===== src/rtl/ex_ctrl.sv =====
// EX-stage sequencer: takes one decoded op from ID, drives ALU/TF/DM controls, owns O/S/C/Z, hands one result to WB.
// Latency: 2 cycles for non-memory ops, 2 + DM_LAT for loads/stores (handshake to WB result, wb_ready held high).
// Backpressure: id_ready low outside IDLE and WB+wb_ready; WB fields hold while wb_valid && !wb_ready. EX_CTRL_STALL_CNT_EN adds stall_cnt.
module ex_ctrl #(
    parameter int DM_LAT = 2,
    parameter int RD_W   = 4
) (
    input  logic            CLK,
    input  logic            RESET,
    input  logic            id_valid,
    output logic            id_ready,
    input  logic [4:0]      id_OP_ALU,
    input  logic [2:0]      id_OP_TF,
    input  logic [2:0]      id_cond,
    input  logic            id_S_MXSE,
    input  logic            id_W_DM,
    input  logic            id_R_DM,
    input  logic            id_W_RF,
    input  logic            id_W_FLAGS,
    input  logic [RD_W-1:0] id_rd,
    input  logic            alu_O,
    input  logic            alu_S,
    input  logic            alu_C,
    input  logic            alu_Z,
    input  logic            tf_out,
    output logic [4:0]      uc_OP_ALU,
    output logic [2:0]      uc_OP_TF,
    output logic [2:0]      tf_cond,
    output logic            uc_S_MXSE,
    output logic            uc_W_DM,
    output logic            rf_O,
    output logic            rf_S,
    output logic            rf_C,
    output logic            rf_Z,
    output logic            wb_valid,
    input  logic            wb_ready,
    output logic            wb_W_RF,
    output logic [RD_W-1:0] wb_rd,
    output logic            wb_sel,
    output logic            br_taken
`ifdef EX_CTRL_STALL_CNT_EN
    ,
    output logic [15:0]     stall_cnt
`endif
);

    typedef enum logic [1:0] {IDLE, EXEC, MEM, WB} state_t;

    localparam logic [3:0] MEM_LOAD = 4'(DM_LAT - 1);

    state_t     state;
    logic [3:0] mem_cnt;
    logic       op_w_dm;
    logic       op_r_dm;
    logic       op_w_flags;
    logic       accept;

    // WB releases the slot in the same cycle it retires, so a waiting op enters EXEC with no bubble.
    assign id_ready = (state == IDLE) || ((state == WB) && wb_ready);
    assign accept   = id_valid && id_ready;

    always_ff @(posedge CLK or posedge RESET) begin
        if (RESET) begin
            state      <= IDLE;
            mem_cnt    <= 4'd0;
            op_w_dm    <= 1'b0;
            op_r_dm    <= 1'b0;
            op_w_flags <= 1'b0;
            uc_OP_ALU  <= 5'd0;
            uc_OP_TF   <= 3'd0;
            tf_cond    <= 3'd0;
            uc_S_MXSE  <= 1'b0;
            uc_W_DM    <= 1'b0;
            rf_O       <= 1'b0;
            rf_S       <= 1'b0;
            rf_C       <= 1'b0;
            rf_Z       <= 1'b0;
            wb_valid   <= 1'b0;
            wb_W_RF    <= 1'b0;
            wb_rd      <= '0;
            wb_sel     <= 1'b0;
            br_taken   <= 1'b0;
        end else begin
            if (accept) begin
                uc_OP_ALU  <= id_OP_ALU;
                uc_OP_TF   <= id_OP_TF;
                tf_cond    <= id_cond;
                uc_S_MXSE  <= id_S_MXSE;
                op_w_dm    <= id_W_DM;
                op_r_dm    <= id_R_DM;
                op_w_flags <= id_W_FLAGS;
                wb_W_RF    <= id_W_RF;
                wb_rd      <= id_rd;
                // A store wins over a simultaneous load, so only a pure load returns dm_Q.
                wb_sel     <= id_R_DM && !id_W_DM;
            end

            case (state)
                IDLE: begin
                    if (id_valid) state <= EXEC;
                end
                EXEC: begin
                    if (op_w_flags) begin
                        rf_O <= alu_O;
                        rf_S <= alu_S;
                        rf_C <= alu_C;
                        rf_Z <= alu_Z;
                    end
                    br_taken <= tf_out;
                    if (op_w_dm || op_r_dm) begin
                        state   <= MEM;
                        mem_cnt <= MEM_LOAD;
                        uc_W_DM <= op_w_dm;
                    end else begin
                        state    <= WB;
                        wb_valid <= 1'b1;
                    end
                end
                MEM: begin
                    uc_W_DM <= 1'b0;
                    if (mem_cnt == 4'd0) begin
                        state    <= WB;
                        wb_valid <= 1'b1;
                    end else begin
                        mem_cnt <= mem_cnt - 4'd1;
                    end
                end
                WB: begin
                    if (wb_ready) begin
                        wb_valid <= 1'b0;
                        state    <= id_valid ? EXEC : IDLE;
                    end
                end
                default: state <= IDLE;
            endcase
        end
    end

`ifdef EX_CTRL_STALL_CNT_EN
    always_ff @(posedge CLK or posedge RESET) begin
        if (RESET) begin
            stall_cnt <= 16'd0;
        end else if (id_valid && !id_ready && (stall_cnt != 16'hFFFF)) begin
            stall_cnt <= stall_cnt + 16'd1;
        end
    end
`endif

endmodule

===== config.mk =====
export PLATFORM = asap7
export DESIGN_NAME = ex_ctrl
export DESIGN_NICKNAME = d
export VERILOG_FILES = /design/src/rtl/ex_ctrl.sv
export SDC_FILE = /design/constraint.sdc
export NUM_CORES = 1
export LEC_CHECK = 0
export BUFFER_PORTS_ARGS = -buffer_cell BUFx2_ASAP7_75t_R
export CORE_AREA = 2 2 12 12.2
export CORNER = WC
export DETAILED_ROUTE_END_ITERATION = 7
export DIE_AREA = 0 0 14 14.2
export GPL_TIMING_DRIVEN = 1
export PLACE_DENSITY = 0.54
export RECOVER_POWER = 100
export SLEW_MARGIN = 30
export SYNTH_ARGS = -nofsm -noshare
export SYNTH_HDL_FRONTEND = slang
export SYNTH_SLANG_ARGS = --single-unit

===== constraint.sdc =====
# times in ps, capacitances in fF
create_clock -name CLK -period 326 [get_ports CLK]
set_input_delay 16.3 -clock CLK [delete_from_list [all_inputs] [get_ports CLK]]
set_output_delay 16.3 -clock CLK [all_outputs]
set_load 3 [all_outputs]

==> results.py <==
metrics = {
    "layout": {
        "finish.utilization": 0.3722,
        "design_area_um2": 36.95,
        "insertedDiodeCount": 0,
        "fin_cells": 394,
        "drive_above_1_share": 0.5375,
        "most-common-layout-cells": "BUFx2 (118), DFFASRHQNx1 (34), TIEHIx1 (34)",
        "final_common_cell": "BUFx2",
        "area_delta_synth_final_pct": 52.74,
        "nNetsFinal": 349,
    },
    "timing": {
        "maxSlewHeadroom": -0.4106,
        "timing.hold.ws_ps": 9.634,
        "period_share": 1.075,
        "final-setup-viol-count": 26,
        "fin_setup_tns_ps": -487.2,
        "skew_ps": 6.355,
        "finalHoldViolCount": 0,
        "slew_violations": 35,
        "setup_ws_ps": -24.37,
        "clock.fmax_mhz": 2854,
        "tightestPinTransition_ps": 451.4,
        "rsz0062_at_grt": "yes",
        "min_period_ps": 350.4,
    },
    "clock_network": {
        "clk_path_buf_depth": 2,
        "clock_sinks": 34,
        "cts_buffers": 5,
        "clock_tree.root_cell": "BUFx2",
        "h-tree-depth": 2,
        "cts_tree": "built",
        "clkLatencyLatePin_ps": 75,
        "cts.clk_slew.worst_paths_ps": 45,
    },
    "pwr": {
        "vdd.ir_drop.worst_v": 0.002868,
        "p_per_area_mw_per_mm2": 14470,
        "p_leak_uw": 0.3428,
    },
    "synth": {
        "syn_area_per_cell_um2": 0.1475,
        "synthesis.area_um2": 24.19,
        "yosysSeqAreaShare": 0.5329,
        "synth-seq-cells": 34,
        "yosys_warnings": 1,
        "ys_types": 25,
        "netlist_instances": 164,
    },
    "global_routing": {
        "grt_use_total": 0.03479,
        "grt_pass1_wl_um": 886,
        "grt_pass1_vias": 1906,
        "grt_max_degree": 35,
        "grt_overflow": 0,
    },
    "drt": {
        "routedWlPerCell_um": 1.406,
        "m3WireLength_um": 247,
        "post-route-drc-count": 0,
        "drt_iter0_markers": 61,
        "ant_nets": 0,
        "m2Wirelength_um": 225,
        "wl_m4_um": 47,
        "drt_pass1_iterations": 2,
        "via_count": 1960,
        "post_drt_via_cell_ratio": 4.975,
        "wl_um": 554,
    },
    "place": {
        "io_buffers": 54,
        "dpl.cell_count": 332,
        "place_area_um2": 32.13,
        "dp_hpwl_um": 411.3,
        "gp_congestion": 0.5316,
    },
    "floorplan": {
        "ios": 55,
        "core.rowCount": 37,
        "start_util": 0.2437,
        "design.core.area_um2": 99.26,
        "die_h_um": 14.20,
        "chipWidth_um": 14,
        "dieArea_um2": 198.8,
    },
    "critical_path": {
        "end_kind": "flop",
        "cp_cell_sequence": "NOR2x1 > BUFx3 > AOI22x1 > BUFx6f > NAND2x1 > OA21x2",
        "r2r_start": "state[0]",
        "endpoint": "uc_OP_ALU[4]",
        "critical_path_class": "reg2reg",
        "r2r_end": "uc_OP_ALU[4]",
        "rrSetupSlack_ps": -24,
        "cp.arrival_ps": 397,
        "critPathMaxFanout": 15,
        "cp-start-kind": "flop",
        "reg2regPathDepth": 6,
        "crit_path_start": "state[0]",
        "crit_path_max_incr_delay_ps": 117,
        "cp.required_ps": 373,
        "crit_slowest_cell": "DFFASRHQNx1",
    },
    "outcome": {
        "failed_checks": "max-slew violations, negative setup slack",
        "status": "finished, violations left",
    },
    "job": {
        "maxCapViolCount": 0,
    },
    "hold_path": {
        "hold_path.class": "in2reg",
    },
}
-- worst min path at each step --
stage,start,depth (start not counted),end
finish,id_R_DM,5,wb_sel
global placement,id_OP_ALU[3],2,uc_OP_ALU[3]
detailed placement,id_OP_TF[0],2,uc_OP_TF[0]
CTS,id_R_DM,5,wb_sel
global route,id_R_DM,5,wb_sel
floorplan,id_W_DM,2,wb_sel
-- cells in the mapped netlist --
cell	instances	share of area
AOI22x1	1	0.0060
NOR2x1	4	0.014
AND3x1	1	0.0036
OR2x2	2	0.0072
TIEHIx1	1	0.0018
AND4x1	1	0.0042
OA211x2	4	0.019
NAND2x1	26	0.094
AO221x1	2	0.012
AO21x1	7	0.025
OR3x1	7	0.025
BUFx3	2	0.0072
INVx3	1	0.0030
BUFx6f	3	0.018
NOR3x1	1	0.0066
INVx1	32	0.058
AOI21x1	1	0.0048
BUFx12f	1	0.011
AO22x1	1	0.0054
AOI211x1	1	0.0072
OA21x2	26	0.11
AND2x4	1	0.0060
AND2x2	3	0.011
NAND2x2	1	0.0060
DFFASRHQNx1	34	0.53
-- power by group --
group	internal [uW]	switching, uW
clock	16.9	29.1
combinational	154	146
sequential	160	28.7
-- per-layer routing --
metal	vias to the layer above	part of all wire	global-route usage
M1	793	-	-
M2	1042	0.41	0.06813
M3	91	0.45	0.06702
M4	34	0.085	0.01985
M5	0	0.060	0.01629
M6	0	0	0
M7	-	0	0
-- what timing repair did --
item | 4_1_cts | 5_1_grt
gates cloned | 0 | 1
resized for setup | 2 | 10
pin swaps | 3 | 8
endpoints found under the hold margin | 61 | 0
setup buffers | 4 | 2
setup endpoints to repair | 26 | 31
hold buffers | 49 | 0
-- state kept, by name, indices dropped and copies added, names as in the netlist, 2 cells and up --
name and count:
state 2, mem_cnt 4, uc_OP_ALU 5, uc_OP_TF 3
tf_cond 3, wb_rd 4
-- cell families (layout without fill, tap and decap cells) --
group,after synthesis,after routing,share of synthesized area
flip-flops,34,34,0.5329
other,1,34,0.001808
buffers and inverters,39,162,0.09705
AND/OR/NAND/NOR,47,47,0.1784
AO/OA/AOI/OAI,43,43,0.1899
-- layout make-up --
class | instances | area [um2]
multi-input cells | 90 | 9.142
tie cells | 34 | 1.487
repair buffers | 122 | 9.258
flip-flops and latches | 34 | 12.89
clock buffers | 7 | 0.5103
inverters | 33 | 1.502
well taps | 74 | 2.158
fillers | 519 | 62.31
-- worst max-delay path: cells and delay by family (launching register included) --
family | cells | cell delay, ps
AO/OA/AOI/OAI | 2 | 69
flip-flops | 1 | 117
AND/OR/NAND/NOR | 2 | 50
buffers and inverters | 2 | 83
-- per-stage QoR --
stage	setup WS, ps	total power, uW
global route	-37.31	561.3
CTS	-26.63	529.7
global placement	-3.779	468.5
finish	-24.37	534.4
detailed placement	-6.383	469.5
floorplan	-6.606	400.3
Note: power is estimated with default switching activity, not from simulation.
